### src/rtl/multicycle_control_if.sv
// Handshake and control bundle between the multicycle datapath and its control FSM.
// The slave modport is the FSM side; the master modport drives opcode, zero and mem_ready.
interface multicycle_control_if #(
  parameter int CNT_W = 16
);
  logic [10:0]      OpCode;
  logic             zero;
  logic             mem_ready;
  logic             PCWrite;
  logic             IRWrite;
  logic             Reg2Loc;
  logic             AluSrc;
  logic             MemtoReg;
  logic             RegWrite;
  logic             MemRead;
  logic             MemWrite;
  logic             Branch;
  logic             UncondBranch;
  logic [1:0]       Aluop;
  logic [2:0]       state;
  logic             illegal;
  logic             timeout;
  logic [CNT_W-1:0] instr_count;

  modport master (
    output OpCode, zero, mem_ready,
    input  PCWrite, IRWrite, Reg2Loc, AluSrc, MemtoReg, RegWrite, MemRead, MemWrite,
           Branch, UncondBranch, Aluop, state, illegal, timeout, instr_count
  );

  modport slave (
    input  OpCode, zero, mem_ready,
    output PCWrite, IRWrite, Reg2Loc, AluSrc, MemtoReg, RegWrite, MemRead, MemWrite,
           Branch, UncondBranch, Aluop, state, illegal, timeout, instr_count
  );
endinterface

### src/rtl/multicycle_control_fsm.sv
// Multicycle LEGv8 control FSM with memory-wait timeout and retired-instruction counter.
// Optional feature: define UNCOND_BRANCH_EN to make B legal; otherwise B decodes illegal.
module multicycle_control_fsm #(
  parameter int MEM_TIMEOUT = 16,
  parameter int CNT_W       = 16
) (
  input  logic                      clk,
  input  logic                      rst,
  multicycle_control_if.slave       bus
);

  localparam logic [2:0] S_FETCH  = 3'd0;
  localparam logic [2:0] S_DECODE = 3'd1;
  localparam logic [2:0] S_EXEC   = 3'd2;
  localparam logic [2:0] S_MEM    = 3'd3;
  localparam logic [2:0] S_WB     = 3'd4;
  localparam logic [2:0] S_HALT   = 3'd5;

  localparam int               WAIT_W    = (MEM_TIMEOUT > 1) ? $clog2(MEM_TIMEOUT) + 1 : 1;
  localparam logic [WAIT_W-1:0] WAIT_LAST = WAIT_W'(MEM_TIMEOUT - 1);

  typedef enum logic [2:0] {OP_R, OP_LDUR, OP_STUR, OP_CBZ, OP_B, OP_ILL} op_class_e;

  function automatic op_class_e classify(input logic [10:0] op);
    op_class_e cls;
    casez (op)
      11'b10001011000,
      11'b11001011000,
      11'b10001010000,
      11'b10101010000: cls = OP_R;
      11'b11111000010: cls = OP_LDUR;
      11'b11111000000: cls = OP_STUR;
      11'b10110100???: cls = OP_CBZ;
`ifdef UNCOND_BRANCH_EN
      11'b000101?????: cls = OP_B;
`endif
      default:         cls = OP_ILL;
    endcase
    return cls;
  endfunction

  logic [2:0]        r_state;
  logic [10:0]       r_opcode;
  logic [WAIT_W-1:0] r_wait;
  logic              r_illegal;
  logic              r_timeout;
  logic [CNT_W-1:0]  r_count;

  logic [2:0]        w_next_state;
  op_class_e         w_class;
  op_class_e         w_dec_class;
  logic              w_wait_hit;
  logic              w_retire;
  logic              w_set_illegal;
  logic              w_set_timeout;
  logic              w_enter_wait;
  logic              w_in_wait;

  assign w_class     = classify(r_opcode);
  assign w_dec_class = classify(bus.OpCode);
  // The last permitted wait cycle: mem_ready still low here means the access has timed out.
  assign w_wait_hit  = (MEM_TIMEOUT != 0) && !bus.mem_ready && (r_wait == WAIT_LAST);
  assign w_in_wait   = (r_state == S_FETCH) || (r_state == S_MEM);
  assign w_enter_wait = ((w_next_state == S_FETCH) || (w_next_state == S_MEM)) &&
                        (w_next_state != r_state);

  // NOTE: every signal driven here gets a default first so no path can infer a latch.
  always_comb begin
    w_next_state  = r_state;
    w_retire      = 1'b0;
    w_set_illegal = 1'b0;
    w_set_timeout = 1'b0;
    case (r_state)
      S_FETCH: begin
        if (bus.mem_ready) begin
          w_next_state = S_DECODE;
        end else if (w_wait_hit) begin
          w_next_state  = S_HALT;
          w_set_timeout = 1'b1;
        end
      end
      S_DECODE: begin
        if (w_dec_class == OP_ILL) begin
          w_next_state  = S_HALT;
          w_set_illegal = 1'b1;
        end else begin
          w_next_state = S_EXEC;
        end
      end
      S_EXEC: begin
        case (w_class)
          OP_R:            w_next_state = S_WB;
          OP_LDUR, OP_STUR: w_next_state = S_MEM;
          OP_CBZ, OP_B: begin
            w_next_state = S_FETCH;
            w_retire     = 1'b1;
          end
          default:         w_next_state = S_HALT;
        endcase
      end
      S_MEM: begin
        if ((w_class != OP_LDUR) && (w_class != OP_STUR)) begin
          w_next_state = S_HALT;
        end else if (bus.mem_ready) begin
          w_next_state = (w_class == OP_LDUR) ? S_WB : S_FETCH;
          w_retire     = (w_class == OP_STUR);
        end else if (w_wait_hit) begin
          w_next_state  = S_HALT;
          w_set_timeout = 1'b1;
        end
      end
      S_WB: begin
        w_next_state = S_FETCH;
        w_retire     = 1'b1;
      end
      default: w_next_state = S_HALT;
    endcase
  end

  always_comb begin
    bus.PCWrite      = 1'b0;
    bus.IRWrite      = 1'b0;
    bus.Reg2Loc      = 1'b0;
    bus.AluSrc       = 1'b0;
    bus.MemtoReg     = 1'b0;
    bus.RegWrite     = 1'b0;
    bus.MemRead      = 1'b0;
    bus.MemWrite     = 1'b0;
    bus.Branch       = 1'b0;
    bus.UncondBranch = 1'b0;
    bus.Aluop        = 2'b00;
    case (r_state)
      S_FETCH: begin
        bus.MemRead = 1'b1;
        bus.IRWrite = bus.mem_ready;
        bus.PCWrite = bus.mem_ready;
      end
      S_EXEC: begin
        case (w_class)
          OP_R:    bus.Aluop = 2'b10;
          OP_LDUR: bus.AluSrc = 1'b1;
          OP_STUR: begin
            bus.AluSrc  = 1'b1;
            bus.Reg2Loc = 1'b1;
          end
          OP_CBZ: begin
            bus.Aluop   = 2'b01;
            bus.Reg2Loc = 1'b1;
            bus.Branch  = 1'b1;
            bus.PCWrite = bus.zero;
          end
          OP_B: begin
`ifdef UNCOND_BRANCH_EN
            bus.UncondBranch = 1'b1;
            bus.PCWrite      = 1'b1;
`endif
          end
          default: ;
        endcase
      end
      S_MEM: begin
        bus.MemRead  = (w_class == OP_LDUR);
        bus.MemWrite = (w_class == OP_STUR);
      end
      S_WB: begin
        bus.RegWrite = 1'b1;
        bus.MemtoReg = (w_class == OP_LDUR);
      end
      default: ;
    endcase
  end

  // NOTE: sequential state uses non-blocking assignments so every register sees pre-edge values.
  always_ff @(posedge clk) begin
    if (rst) begin
      r_state   <= S_FETCH;
      r_opcode  <= '0;
      r_wait    <= '0;
      r_illegal <= 1'b0;
      r_timeout <= 1'b0;
      r_count   <= '0;
    end else begin
      r_state <= w_next_state;
      if (r_state == S_DECODE) r_opcode <= bus.OpCode;
      if (w_enter_wait) begin
        r_wait <= '0;
      end else if (w_in_wait && !bus.mem_ready) begin
        r_wait <= r_wait + 1'b1;
      end
      if (w_set_illegal) r_illegal <= 1'b1;
      if (w_set_timeout) r_timeout <= 1'b1;
      if (w_retire)      r_count   <= r_count + 1'b1;
    end
  end

  assign bus.state       = r_state;
  assign bus.illegal     = r_illegal;
  assign bus.timeout     = r_timeout;
  assign bus.instr_count = r_count;

endmodule
### src/flat_wrapper.sv
// flat-port wrapper written by rule: the top's interface ports become plain ports
module multicycle_control_fsm_flat 
#(
  parameter int MEM_TIMEOUT = 16,
  parameter int CNT_W       = 16
)
  (clk, rst, bus_OpCode, bus_zero, bus_mem_ready, bus_PCWrite, bus_IRWrite, bus_Reg2Loc, bus_AluSrc, bus_MemtoReg, bus_RegWrite, bus_MemRead, bus_MemWrite, bus_Branch, bus_UncondBranch, bus_Aluop, bus_state, bus_illegal, bus_timeout, bus_instr_count);
  multicycle_control_if #(.CNT_W(CNT_W)) bus_i ();
  input  logic clk;
  input  logic rst;
  input wire logic [$bits(bus_i.OpCode)-1:0] bus_OpCode;
  input wire logic [$bits(bus_i.zero)-1:0] bus_zero;
  input wire logic [$bits(bus_i.mem_ready)-1:0] bus_mem_ready;
  output wire logic [$bits(bus_i.PCWrite)-1:0] bus_PCWrite;
  output wire logic [$bits(bus_i.IRWrite)-1:0] bus_IRWrite;
  output wire logic [$bits(bus_i.Reg2Loc)-1:0] bus_Reg2Loc;
  output wire logic [$bits(bus_i.AluSrc)-1:0] bus_AluSrc;
  output wire logic [$bits(bus_i.MemtoReg)-1:0] bus_MemtoReg;
  output wire logic [$bits(bus_i.RegWrite)-1:0] bus_RegWrite;
  output wire logic [$bits(bus_i.MemRead)-1:0] bus_MemRead;
  output wire logic [$bits(bus_i.MemWrite)-1:0] bus_MemWrite;
  output wire logic [$bits(bus_i.Branch)-1:0] bus_Branch;
  output wire logic [$bits(bus_i.UncondBranch)-1:0] bus_UncondBranch;
  output wire logic [$bits(bus_i.Aluop)-1:0] bus_Aluop;
  output wire logic [$bits(bus_i.state)-1:0] bus_state;
  output wire logic [$bits(bus_i.illegal)-1:0] bus_illegal;
  output wire logic [$bits(bus_i.timeout)-1:0] bus_timeout;
  output wire logic [$bits(bus_i.instr_count)-1:0] bus_instr_count;
  assign bus_i.OpCode = bus_OpCode;
  assign bus_i.zero = bus_zero;
  assign bus_i.mem_ready = bus_mem_ready;
  assign bus_PCWrite = bus_i.PCWrite;
  assign bus_IRWrite = bus_i.IRWrite;
  assign bus_Reg2Loc = bus_i.Reg2Loc;
  assign bus_AluSrc = bus_i.AluSrc;
  assign bus_MemtoReg = bus_i.MemtoReg;
  assign bus_RegWrite = bus_i.RegWrite;
  assign bus_MemRead = bus_i.MemRead;
  assign bus_MemWrite = bus_i.MemWrite;
  assign bus_Branch = bus_i.Branch;
  assign bus_UncondBranch = bus_i.UncondBranch;
  assign bus_Aluop = bus_i.Aluop;
  assign bus_state = bus_i.state;
  assign bus_illegal = bus_i.illegal;
  assign bus_timeout = bus_i.timeout;
  assign bus_instr_count = bus_i.instr_count;
  multicycle_control_fsm #(.MEM_TIMEOUT(MEM_TIMEOUT), .CNT_W(CNT_W)) u_core (.clk(clk), .rst(rst), .bus(bus_i));
endmodule
### config.mk
export PLATFORM = asap7
export DESIGN_NAME = multicycle_control_fsm_flat
export DESIGN_NICKNAME = d
export VERILOG_FILES = /design/src/rtl/multicycle_control_if.sv /design/src/rtl/multicycle_control_fsm.sv /design/src/flat_wrapper.sv
export SDC_FILE = /design/constraint.sdc
export NUM_CORES = 1
export LEC_CHECK = 0
export ABC_AREA = 1
export BUFFER_PORTS_ARGS = -buffer_cell BUFx2_ASAP7_75t_R
export CAP_MARGIN = 30
export CORE_MARGIN = 1
export CORE_UTILIZATION = 40
export CORNER = BC
export DETAILED_ROUTE_END_ITERATION = 10
export HOLD_SLACK_MARGIN = 3.0
export SLEW_MARGIN = 20
export SYNTH_ARGS = -nofsm -noshare
export SYNTH_HDL_FRONTEND = slang
export SYNTH_SLANG_ARGS = --single-unit
### constraint.sdc
# times in ps, capacitances in fF
create_clock -name clk -period 250 [get_ports clk]
set_input_delay 62.5 -clock clk [delete_from_list [all_inputs] [get_ports clk]]
set_output_delay 62.5 -clock clk [all_outputs]
set_load 1 [all_outputs]
# Yosys cells after proc, flatten, opt, wreduce, memory -nomap -nowiden
# Index checks and enable logic that the tools add are counted.
[classes] addsub=2 n_eq_ne=28 muxes=35 n_reduce_logical=16
[op_table] cell="11-bit == test, second input constant" n=12
[op_table] cell="3-bit case mux with 4 select lines" n=2
[op_table] cell="1-bit 2-to-1 mux" n=19
[op_table] cell="3-bit 2-to-1 mux" n=6
[op_table] cell="16-bit by 1-bit adder with 16-bit output, second input constant" n=1
[op_table] cell="8-bit == test, second input constant" n=2
[op_table] cell="3-bit by 2-bit == test with 1-bit output, second input constant" n=5
[op_table] cell="3-bit case mux with 5 select lines" n=1
[op_table] cell="3-bit == test, second input constant" n=3
[op_table] cell="3-bit zero test" n=3
[op_table] cell="3-bit case mux with 3 select lines" n=1
[op_table] cell="2-bit OR reduction" n=4
[op_table] cell="4-bit OR reduction" n=2
[op_table] cell="3-bit by 1-bit == test with 1-bit output, second input constant" n=2
[op_table] cell="1-bit case mux with 2 select lines" n=3
[op_table] cell="5-bit by 1-bit adder with 5-bit output, second input constant" n=1
[op_table] cell="5-bit by 4-bit == test with 1-bit output, second input constant" n=1
[op_table] cell="1-bit logical AND" n=4
[op_table] cell="2-bit case mux with 2 select lines" n=1
[op_table] cell="3-bit by 1-bit inequality test with 1-bit output, second input constant" n=1
[op_table] cell="3-bit by 2-bit inequality test with 1-bit output, second input constant" n=1
[op_table] cell="3-bit inequality test" n=1
[op_table] cell="1-bit case mux with 3 select lines" n=1
[op_table] cell="1-bit logical OR" n=2
[op_table] cell="other kinds (2)" n=2
[word_totals] regBits=37 in_bits=15 wordCells=87

# Longest topological paths before layout
# Gate-level depths: netlist of the first run.
[logic_depth] word_depth=12 depth_mapped=12 depth_no_buf=12

# Worst setup path before layout of the first run
# No wires, ideal clock.
[synth_timing] path_kind="flip-flop to flip-flop" startpoint="register u_core.r_opcode[9]" endpoint="register u_core.r_count[0], in the netlist u_core.bus.instr_count[0]" setup_time_ps=15.2 t_arrival_ps=198.7 t_required_ps=234.8 setup_slack_ps=36.1 stages_incl_launch_ff=11 period_less_slack_ps=213.9 path_cell_list="DFFHQNx1 > NOR2x1 > NAND2x2 > NOR2x2 > NAND2x2 > NOR2x2 > AO21x2 > BUFx12f > BUFx12f > NAND2x2 > AND3x2"
[synth_between] elab_chain_cells=7 word_cells_on_any_way=20 classes_between="eq/ne (12); mux (5); reduce/logical (3)"
[synth_rtl] item="start, declared" line="multicycle_control_fsm.sv:43" rtl="logic [10:0] r_opcode;"
[synth_rtl] item="start signal, assigned" line="multicycle_control_fsm.sv:184" rtl="if (r_state == S_DECODE) r_opcode <= bus.OpCode;"
[synth_rtl] item="11-bit == test" line="multicycle_control_fsm.sv:26" rtl="casez (op)"
[synth_rtl] item="4-bit OR reduction" line="multicycle_control_fsm.sv:26"
[synth_rtl] item="3-bit case mux with 4 select lines *" line="multicycle_control_fsm.sv:26"
[synth_rtl] item="3-bit by 2-bit == test with 1-bit output, or another cell as far along" line="multicycle_control_fsm.sv:106" rtl="w_retire = (w_class == OP_STUR);"
[synth_rtl] item="1-bit 2-to-1 mux, or another cell as far along" line="multicycle_control_fsm.sv:104" rtl="end else if (bus.mem_ready) begin"
[synth_rtl] item="1-bit 2-to-1 mux, on equally long branches" line="multicycle_control_fsm.sv:102, multicycle_control_fsm.sv:91"
[synth_rtl] item="1-bit case mux with 3 select lines *" line="multicycle_control_fsm.sv:73" rtl="case (r_state)"
[synth_rtl] item="end signal, assigned" line="multicycle_control_fsm.sv:192" rtl="if (w_retire) r_count <= r_count + 1'b1;"
[synth_rtl] item="end, declared" line="multicycle_control_fsm.sv:47" rtl="logic [CNT_W-1:0] r_count;"
# Every way passes the cells marked *; elsewhere a longest branch is shown, timed or not.
# A chain may end at the register's enable or synchronous reset.

# Worst setup path after layout of the first run
[layout_timing] startpoint="register u_core.r_opcode[8]" endpoint="output port bus_PCWrite"
[layout_between] elab_chain_cells=6 word_cells_on_any_way=12 classes_between="eq/ne (8); mux (3); reduce/logical (1)"
[layout_rtl] item="11-bit == test" line="multicycle_control_fsm.sv:26"
[layout_rtl] item="4-bit OR reduction" line="multicycle_control_fsm.sv:26"
[layout_rtl] item="3-bit case mux with 4 select lines *" line="multicycle_control_fsm.sv:26"
[layout_rtl] item="3-bit by 2-bit == test with 1-bit output *" line="multicycle_control_fsm.sv:139" rtl="case (w_class)"
[layout_rtl] item="1-bit 2-to-1 mux *" line="multicycle_control_fsm.sv:139"
[layout_rtl] item="1-bit case mux with 2 select lines *" line="multicycle_control_fsm.sv:132" rtl="case (r_state)"
[layout_rtl] item="end, declared" line="flat_wrapper.sv:14" rtl="output wire logic [$bits(bus_i.PCWrite)-1:0] bus_PCWrite;"
# Marked as above.

==> flow_summary_export.csv, run 1 <==
group,metric,value,unit
routing,wl_m3,346,um
routing,wl_per_cell,1.52,um
routing,via_count,2717,
placed_design,portBuffers,46,
critical_path,setup.worst_path.start,"u_core.r_opcode[8]$_SDFFE_PP0P_",
hold_path,hold_class,"input pin to flop",
status,status,"completed",
critical_path,r2r_start,"u_core.r_opcode[8]$_SDFFE_PP0P_",
timing,slew_violations,0,
cts,cts_buffer_depth,2,
synthesis,ys_warn_count,1,
synthesis,synth_cell_types,30,
timing,hold_violations,0,
routing,wl_m4,55,um
routing,drt-m2-wl,285,um
floorplanning,core.rowCount,35,
synthesis,synth.yosys.seq_area_share,28.7,%
routing,wl,712,um
floorplanning,num_io_pins,48,
synthesis,syn_area,37.6,um2
synthesis,synthArstFlopShare,0,%
power_and_ir_drop,power_density,12000,nW/um2
timing,timing.hold.ws,36.5,ps
hold_path,hp-start,"bus_OpCode[0]",
routing,detail-route-antenna-nets,0,
cts,cts_sinks,37,
timing,rsz0062_at_grt,"yes",
routing,vias_per_cell,5.82,
routing,drc,0,
hold_path,min_to,"u_core.r_opcode[0]$_SDFFE_PP0P_",
timing,min_period,250,ps
finish,antenna_cells,0,
cts,cts_hold_buffers,0,
floorplanning,die_w,11.7,um
synthesis,netlist_instances,324,
placed_design,place_congestion,0.516,
finish,finish.utilization,49.9,%
cts,clock_latency,39,ps
cts,cts_root_buf,"BUFx2",
power_and_ir_drop,p_leak,29.6,nW
timing,tightest_slew,76.0,ps
critical_path,cp.arrival,187,ps
synthesis,synth_ff_type,"DFFHQNx1",
placed_design,place_hpwl,577,um
critical_path,start_kind,"flop",
finish,final_common_cell,"INVx1",
finish,area_delta_synth_final,21.0,%
timing,max_freq,4010,MHz
critical_path,rr_worst_depth,12,
timing,layout_setup_ws,0.345,ps
floorplanning,initial_core_util,41.2,%
finish,mostFrequentLayoutCells,"49 x INVx1, 44 x BUFx2, 38 x NAND2x1",
cts,cts_buffers,5,
finish,fin_nets,412,
cts,cts.clk_slew.worst_paths,26,ps
power_and_ir_drop,finalPower,0.548,mW
cts,cts_max_level,2,
placed_design,preCtsSetupSlack,14.4,ps
hold_path,hold_path_depth,2,
grt,grt_pass1_wl,1190,um
floorplanning,fp.coreArea,91.3,um2
synthesis,synth_seq_cells,37,
cts,tritoncts,"built",
grt,grt_max_degree,15,
grt,overflow,0,
routing,drtPass1Iterations,2,
critical_path,cp_max_fo,3,
synthesis,synth_fp_nets,339,
power_and_ir_drop,peakVddDrop,2.87,mV
finish,drive_above_1_share,39.8,%
synthesis,avgSynthCellArea,0.116,um2
critical_path,worstPathRequired,188,ps
timing,fin_crit_sh,99.9,%
grt,grt_pass1_vias,2715,
floorplanning,die_area,137,um2
critical_path,criticalPathCategory,"flop to output pin",
job,maxCapViolCount,0,
floorplanning,fp.dieH,11.7,um
critical_path,r2r_setup_slack,15,ps
timing,slew-limit-headroom,76.3,%
grt,grt_usage,6.67,%
routing,drtIter0Drc,34,
critical_path,r2r_end,"u_core.bus.instr_count[5]$_SDFFE_PP0P_",
critical_path,worstSetupEndpointType,"output pin",
timing,setup_viol,0,
timing,finalClockSkew,3.83,ps
[where the power goes]
part           switching, mW  internal, mW  total (mW)
combinational         0.0948        0.0772       0.172
clock                 0.0747        0.0418       0.116
sequential            0.0143         0.245       0.259
[worst max-delay path by stage]
stage                                             end  slack (ps)  depth (start not counted)
2_1_floorplan  u_core.bus.instr_count[0]$_SDFFE_PP0P_          36                         10
3_3_place_gp            u_core.r_wait[3]$_SDFFE_PP0P_          17                         12
3_5_place_dp            u_core.r_wait[3]$_SDFFE_PP0P_          14                         12
4_1_cts                                  bus_MemWrite          -3                          7
5_1_grt                                   bus_PCWrite          -9                          8
6_report                                  bus_PCWrite         0.3                          8
[repair_timing]
item | in CTS | in global routing
setup buffers | 11 | 10
hold endpoints to repair | 0 | 0
endpoints found under the setup margin | 5 | 6
pin swaps | 6 | 12
gates resized for setup | 6 | 9
[sequential cells by signal (all words and copies together), names as in the netlist]
name and count:
u_core.bus.timeout 1, u_core.r_opcode 11, u_core.bus.illegal 1, u_core.bus.state 3
u_core.bus.instr_count 16, u_core.r_wait 5
[layout make-up]
type / instances / area (um2)
Clock buffer: 7 / 0.554
Fill cell: 530 / 45.8
Inverter: 60 / 2.86
Multi-Input combinational cell: 217 / 23.2
Sequential cell: 37 / 10.8
Tap cell: 70 / 2.04
Tie cell: 1 / 0.0437
Timing Repair Buffer: 75 / 6.07
[critical path, stage by stage (launching register included)]
cell and delay, ps:
DFFHQNx1 44, INVx2 13, NAND2x1 13, NOR2x1 11, AND2x2 20, NAND2x2 12
INVx2 7, AO21x1 14, BUFx3 13
[Yosys cell counts, types with 3 or more instances]
master / number / share of area, %
NOR3x1: 5 / 2.1
AO21x1: 13 / 3.0
OA21x2: 21 / 5.7
AOI21x1: 27 / 8.4
AND3x1: 9 / 2.1
NOR2x2: 5 / 1.9
AND4x1: 3 / 0.81
NAND2x1: 41 / 9.5
XOR2x2: 8 / 3.4
INVx2: 6 / 0.93
NAND3x1: 6 / 2.6
AND2x2: 15 / 3.5
NOR2x1: 33 / 7.7
INVx1: 51 / 5.9
BUFx2: 7 / 1.4
DFFHQNx1: 37 / 29
OAI21x1: 18 / 5.6
NAND2x2: 4 / 1.5
[per-layer routing]
layer / track usage [%] / share of wire (%) / up-vias
M3: 13.8 / 49 / 103
M1: - / - / 1160
M6: 0 / 0 / 0
M4: 2.38 / 7.7 / 26
M7: 0 / 0 / -
M5: 1.77 / 3.4 / 0
M2: 14.4 / 40 / 1428
[per-stage QoR]
stage / setup TNS (ps) / instances / cell area [um2]
final: 0 / 467 / 45.5
after CTS: -5.17 / 457 / 44.5
after global placement: 0 / 439 / 42.7
after global routing: -42.9 / 467 / 45.5
after detailed placement: 0 / 439 / 42.7
after floorplan: 0 / 324 / 37.6
[cells by family (layout without fill, tap and decap cells)]
logic type,count (synthesis),after routing,share of synthesized area [%]
flops,37,37,28.7
buf+inv,69,142,10.3
other cells,1,1,0.116
simple gates,126,126,33.6
compound gates,82,82,23.5
xor+xnor,9,9,3.83
Note: power is estimated with default switching activity, not from simulation.
==> inputs of run 2 (changes only) <==
Settings changed: ABC_AREA 1 to default.
==> run 2 against run 1 <==
  * The flow now finishes with violations (negative setup slack)
  * Synthesized area is 18% lower
  * Sequential share of layout area is 4.8 points higher
  * Flip-flop and latch count stayed put
  * Final area is 17% lower
  * Fmax is 3.5% lower
  * Cell count is 19% lower
  * Clock power is 14% higher
  * Critical path depth is 2 lower
  * Combinational power is 23% lower
  * Wire length is 19% lower
  * Hold slack worse by 4.5 ps
==> flow_summary_export.csv, run 2 <==
group,metric,value,unit
status,status,"finished, violations left",
status,failed_checks,"negative setup slack",
synthesis,netlist_instances,252,
power_and_ir_drop,combPwrFrac,25.3,%
timing,layout_setup_ws,-8.81,ps
synthesis,syn_area,30.8,um2
routing,drc,0,
grt,grt_pass1_wl,955,um
synthesis,synth_ff_type,"DFFHQNx1",
routing,drtPass1Iterations,4,
synthesis,synth_seq_cells,37,
critical_path,r2r_setup_slack,10,ps
cts,cts_max_level,2,
placed_design,place_inst,364,
placed_design,portBuffers,46,
finish,finish.utilization,50.4,%
floorplanning,num_io_pins,48,
finish,mostFrequentLayoutCells,"48 x BUFx2, 37 x INVx1, 35 x DFFHQNx1",
power_and_ir_drop,swShare,30.7,%
grt,grt_pass1_vias,2280,
routing,wl_per_cell,1.52,um
power_and_ir_drop,share_seq_of_total_power,49.7,%
hold_path,min_to,"u_core.bus.illegal$_SDFFE_PP0P_",
timing,hold_violations,0,
grt,grt_max_degree,23,
placed_design,postPlaceCellArea,36.2,um2
synthesis,avgSynthCellArea,0.122,um2
critical_path,r2r_end,"u_core.bus.instr_count[15]$_SDFFE_PP0P_",
cts,tritoncts,"built",
grt,overflow,0,
power_and_ir_drop,peakVddDrop,4.08,mV
routing,via_count,2347,
hold_path,hold_path_depth,2,
timing,timing.hold.ws,32.0,ps
routing,wl,574,um
timing,slew_violations,0,
hold_path,hp-start,"rst",
cts,clock_latency,40,ps
synthesis,synth_fp_nets,267,
routing,drtIter0Drc,17,
critical_path,start_kind,"flop",
critical_path,cp_max_fo,3,
timing,slew-limit-headroom,80.8,%
timing,max_freq,3860,MHz
cts,cts_root_buf,"BUFx2",
critical_path,rr_worst_depth,7,
finish,drive_above_1_share,44.9,%
cts,cts_buffers,5,
finish,fin_nets,328,
grt,grt_usage,6.32,%
finish,design_area,37.9,um2
timing,setup_viol,4,
routing,detail-route-antenna-nets,0,
finish,area_delta_synth_final,23.0,%
floorplanning,fp.coreArea,75.1,um2
synthesis,ys_top_cells_by_count,"37 x DFFHQNx1, 37 x INVx1, 24 x NAND2x1",
timing,fin_crit_sh,104,%
floorplanning,die_w,10.8,um
synthesis,yosys.area.top_type,"DFFHQNx1",
placed_design,place_congestion,0.572,
timing,rsz0062_at_grt,"yes",
critical_path,criticalPathCategory,"flop to output pin",
finish,largest_reg_flops,16,
cts,cts_buffer_depth,2,
critical_path,worstPathRequired,188,ps
power_and_ir_drop,clkPwrFrac,25.0,%
floorplanning,initial_core_util,41.0,%
routing,vias_per_cell,6.21,
power_and_ir_drop,p_leak,25.3,nW
floorplanning,die_area,116,um2
timing,min_period,259,ps
power_and_ir_drop,finalPower,0.527,mW
power_and_ir_drop,power_density,13900,nW/um2
critical_path,r2r_start,"u_core.r_opcode[7]$_SDFFE_PP0P_",
placed_design,place_hpwl,451,um
timing,setup_tns,-29.6,ps
finish,final_common_cell,"BUFx2",
synthesis,synth.yosys.seq_area_share,35.0,%
critical_path,worstSetupEndpointType,"output pin",
placed_design,preCtsSetupSlack,5.79,ps
finish,layoutNonFillerInstCount,378,
critical_path,cp.arrival,196,ps
finish,antenna_cells,0,
floorplanning,core.rowCount,32,
job,maxCapViolCount,0,
power_and_ir_drop,internal_power,0.365,mW
timing,finalClockSkew,4.45,ps
synthesis,yosys.area.top_type_share,35.0,%
synthesis,ys_warn_count,1,
hold_path,hold_class,"input pin to flop",
synthesis,synthArstFlopShare,0,%
synthesis,yosys-top-cells-area,"DFFHQNx1 35%, NAND2x1 6.8%, OA211x2 5.3%",
synthesis,synth_cell_types,40,
critical_path,setup.worst_path.start,"u_core.r_opcode[8]$_SDFFE_PP0P_",
cts,cts_sinks,37,
timing,tightest_slew,61.4,ps
power_and_ir_drop,p_sw,0.162,mW
floorplanning,fp.dieH,10.8,um
cts,cts.clk_slew.worst_paths,29,ps
## run 2: worst max path at each step
stage | endpoint | depth (start not counted)
floorplan | u_core.bus.instr_count[8]$_SDFFE_PP0P_ | 8
global placement | u_core.r_wait[2]$_SDFFE_PP0P_ | 8
detailed placement | u_core.r_wait[2]$_SDFFE_PP0P_ | 8
CTS | bus_MemRead | 6
global route | bus_MemRead | 6
finish | bus_MemRead | 6
## run 2: cell families after synthesis
| kind of cell | after synthesis | synth area share [%] |
|---|---|---|
| buffers and inverters | 52 | 9.56 |
| XOR/XNOR | 10 | 5.35 |
| AND/OR/NAND/NOR | 101 | 31.0 |
| AO/OA/AOI/OAI | 51 | 18.9 |
| flip-flops | 37 | 35.0 |
| other | 1 | 0.142 |
## run 2: metal layers
layer | routed length, um | global-route usage, % | vias up
M1 | - | - | 969
M2 | 227 | 14.0 | 1241
M3 | 278 | 12.2 | 103
M4 | 40 | 2.51 | 34
M5 | 27 | 2.24 | 0
M6 | 0 | 0 | 0
M7 | 0 | 0 | -
## run 2: power groups by stage
stage / combinational [mW] / clock [mW] / sequential, mW
after floorplan: 0.101 / 0 / 0.268
after global placement: 0.127 / 0 / 0.271
after detailed placement: 0.127 / 0 / 0.271
after CTS: 0.131 / 0.134 / 0.262
after global routing: 0.139 / 0.140 / 0.264
final: 0.133 / 0.132 / 0.262
## run 2: area by class of cell
class | count | area [um2]
fill | 413 | 37.2
tie | 1 | 0.0437
timing repair buffer | 67 | 5.29
clock inverter | 1 | 0.117
multi-input combinational | 162 | 17.3
inverter | 39 | 1.84
clock buffer | 7 | 0.598
tap | 64 | 1.87
sequential | 37 | 10.8
## run 2: critical path: stages (launching register included)
cell	delay (ps)
DFFHQNx1	45
INVx1	9
AND4x1	28
AND5x2	27
BUFx3	15
AO32x1	18
BUFx3	13
## run 2: what timing repair did
action | 4_1_cts | 5_1_grt
setup buffers | 5 | 2
pin swaps | 4 | 1
hold buffers | 0 | 0
setup endpoints to repair | 8 | 5
gates resized for setup | 9 | 1
==> inputs of run 3 (changes only) <==
Settings changed: SETUP_SLACK_MARGIN from default to 30.0.
==> run 3 against run 2 <==
  * The flow still finishes with violations (negative setup slack)
  * Via count increased by 5.6%
  * Non-clock buffer count increased by 18
  * Critical path type unchanged
  * Sequential power about the same
  * Clock-buffer cell count unchanged
  * Fmax increased by 0.76%
  * Critical endpoint is now bus_Reg2Loc
  * Clock power increased by 31%
  * Cell count increased by 5.0%
==> flow_summary_export.csv, run 3 (same netlist as run 2, synthesis figures left out) <==
group,metric,value,unit
status,status,"finished, violations left",
status,failed_checks,"negative setup slack",
power_and_ir_drop,peakVddDrop,6.12,mV
finish,largest_reg_flops,16,
finish,antenna_cells,0,
finish,final_common_cell,"BUFx3",
floorplanning,num_io_pins,48,
routing,detail-route-antenna-nets,0,
power_and_ir_drop,p_leak,30.5,nW
critical_path,start_kind,"flop",
critical_path,cp.arrival,194,ps
cts,cts.clk_slew.worst_paths,28,ps
routing,drtPass1Iterations,2,
timing,finalClockSkew,3.80,ps
placed_design,place_congestion,0.551,
hold_path,hold_class,"input pin to flop",
finish,mostFrequentLayoutCells,"41 x BUFx3, 40 x BUFx2, 34 x INVx1",
critical_path,criticalPathCategory,"flop to output pin",
cts,cts_root_buf,"BUFx2",
grt,grt_max_degree,23,
routing,wl,637,um
cts,cts_buffers,5,
critical_path,worstPathRequired,188,ps
finish,design_area,41.3,um2
hold_path,hp-start,"rst",
critical_path,rr_worst_depth,7,
finish,area_delta_synth_final,34.1,%
timing,tightest_slew,78.2,ps
cts,tritoncts,"built",
timing,layout_setup_ws,-6.86,ps
floorplanning,die_area,116,um2
finish,fin_nets,347,
power_and_ir_drop,finalPower,0.593,mW
cts,clock_latency,40,ps
finish,layoutNonFillerInstCount,397,
critical_path,path_buf_inv,2,
critical_path,worstSetupEndpointType,"output pin",
power_and_ir_drop,power_density,14400,nW/um2
timing,slew-limit-headroom,75.6,%
critical_path,cp_max_fo,5,
critical_path,crit_slowest_cell,"DFFHQNx1",
finish,drive_above_1_share,51.1,%
routing,drtIter0Drc,59,
grt,overflow,0,
floorplanning,fp.coreArea,75.1,um2
timing,fin_crit_sh,103,%
cts,cts_sinks,37,
timing,min_period,257,ps
timing,setup_viol,2,
hold_path,hold_path_depth,2,
critical_path,crit_chain,"BUFx3 -> AND4x1 -> AND5x2 -> AND2x4 -> AO21x1 -> BUFx3",
placed_design,place_hpwl,464,um
routing,vias_per_cell,6.24,
grt,grt_pass1_wl,1010,um
placed_design,portBuffers,46,
grt,grt_pass1_vias,2323,
critical_path,r2r_setup_slack,15,ps
floorplanning,core.rowCount,32,
timing,rsz0062_at_grt,"yes",
critical_path,crit_family,"simple AND/OR/NAND/NOR gates",
job,maxCapViolCount,0,
routing,via_count,2478,
routing,drc,0,
critical_path,max_stage_delay,43,ps
grt,grt_usage,6.81,%
cts,cts_buffer_depth,2,
placed_design,postPlaceCellArea,36.1,um2
critical_path,r2r_end,"u_core.bus.instr_count[15]$_SDFFE_PP0P_",
critical_path,crit_top_cell,"BUFx3",
timing,slew_violations,0,
hold_path,min_to,"u_core.bus.illegal$_SDFFE_PP0P_",
floorplanning,initial_core_util,41.0,%
timing,hold_violations,0,
cts,cts_max_level,2,
placed_design,place_inst,361,
timing,max_freq,3890,MHz
routing,wl_per_cell,1.60,um
critical_path,r2r_start,"u_core.r_opcode[10]$_SDFFE_PP0P_",
floorplanning,die_w,10.8,um
floorplanning,fp.dieH,10.8,um
==> run 3: timing repair <==
| action | 4_1_cts | 5_1_grt |
|---|---|---|
| gates cloned | 1 | 0 |
| endpoints found under the hold margin | 0 | 0 |
| resized for setup | 32 | 11 |
| setup buffers | 20 | 7 |
| pin swaps | 16 | 20 |
| hold buffers | 0 | 0 |
| setup endpoints to repair | 26 | 28 |
==> run 3: report_power, final <==
part	internal, mW	switching, mW
clock network	0.0919	0.0812
registers	0.245	0.0169
logic	0.0872	0.0708
total	0.425	0.169
==> run 3: through the flow <==
step                      worst slack [ps]  utilization, %  hold WS, ps  setup TNS (ps)
after floorplan                       21.2               -         35.0               0
after global placement                9.80            48.1         36.3               0
after detailed placement              8.12            48.1         37.0               0
after CTS                            -6.58            53.4         30.6           -12.1
after global routing                 -14.1            55.0         30.4           -49.3
final                                -6.86            55.0         32.1           -11.1
==> run 3: layout make-up <==
type	count	area, um2
Clock buffer	7	0.919
Clock inverter	1	0.0729
Fill cell	431	33.8
Inverter	39	1.90
Multi-Input combinational cell	163	18.2
Sequential cell	37	10.8
Tap cell	64	1.87
Tie cell	1	0.0437
Timing Repair Buffer	85	7.45
==> run 3: how the worst max path moves through the flow <==
stage                                         start                                     end  depth (start not counted)
floorplan            u_core.bus.state[2]$_SDFF_PP0_  u_core.bus.instr_count[8]$_SDFFE_PP0P_                          9
global placement                      bus_OpCode[4]           u_core.r_wait[2]$_SDFFE_PP0P_                          8
detailed placement   u_core.bus.state[2]$_SDFF_PP0_  u_core.bus.instr_count[3]$_SDFFE_PP0P_                          8
CTS                 u_core.r_opcode[4]$_SDFFE_PP0P_                             bus_Reg2Loc                          6
global route        u_core.r_opcode[4]$_SDFFE_PP0P_                             bus_Reg2Loc                          6
finish              u_core.r_opcode[4]$_SDFFE_PP0P_                             bus_Reg2Loc                          6
==> run 3: routing by layer <==
metal	global-route usage [%]	vias up	wire (um)
M7	0	-	0
M6	0	0	0
M5	2.53	0	27
M4	2.44	37	40
M3	13.5	98	317
M2	14.7	1335	252
M1	-	1008	-
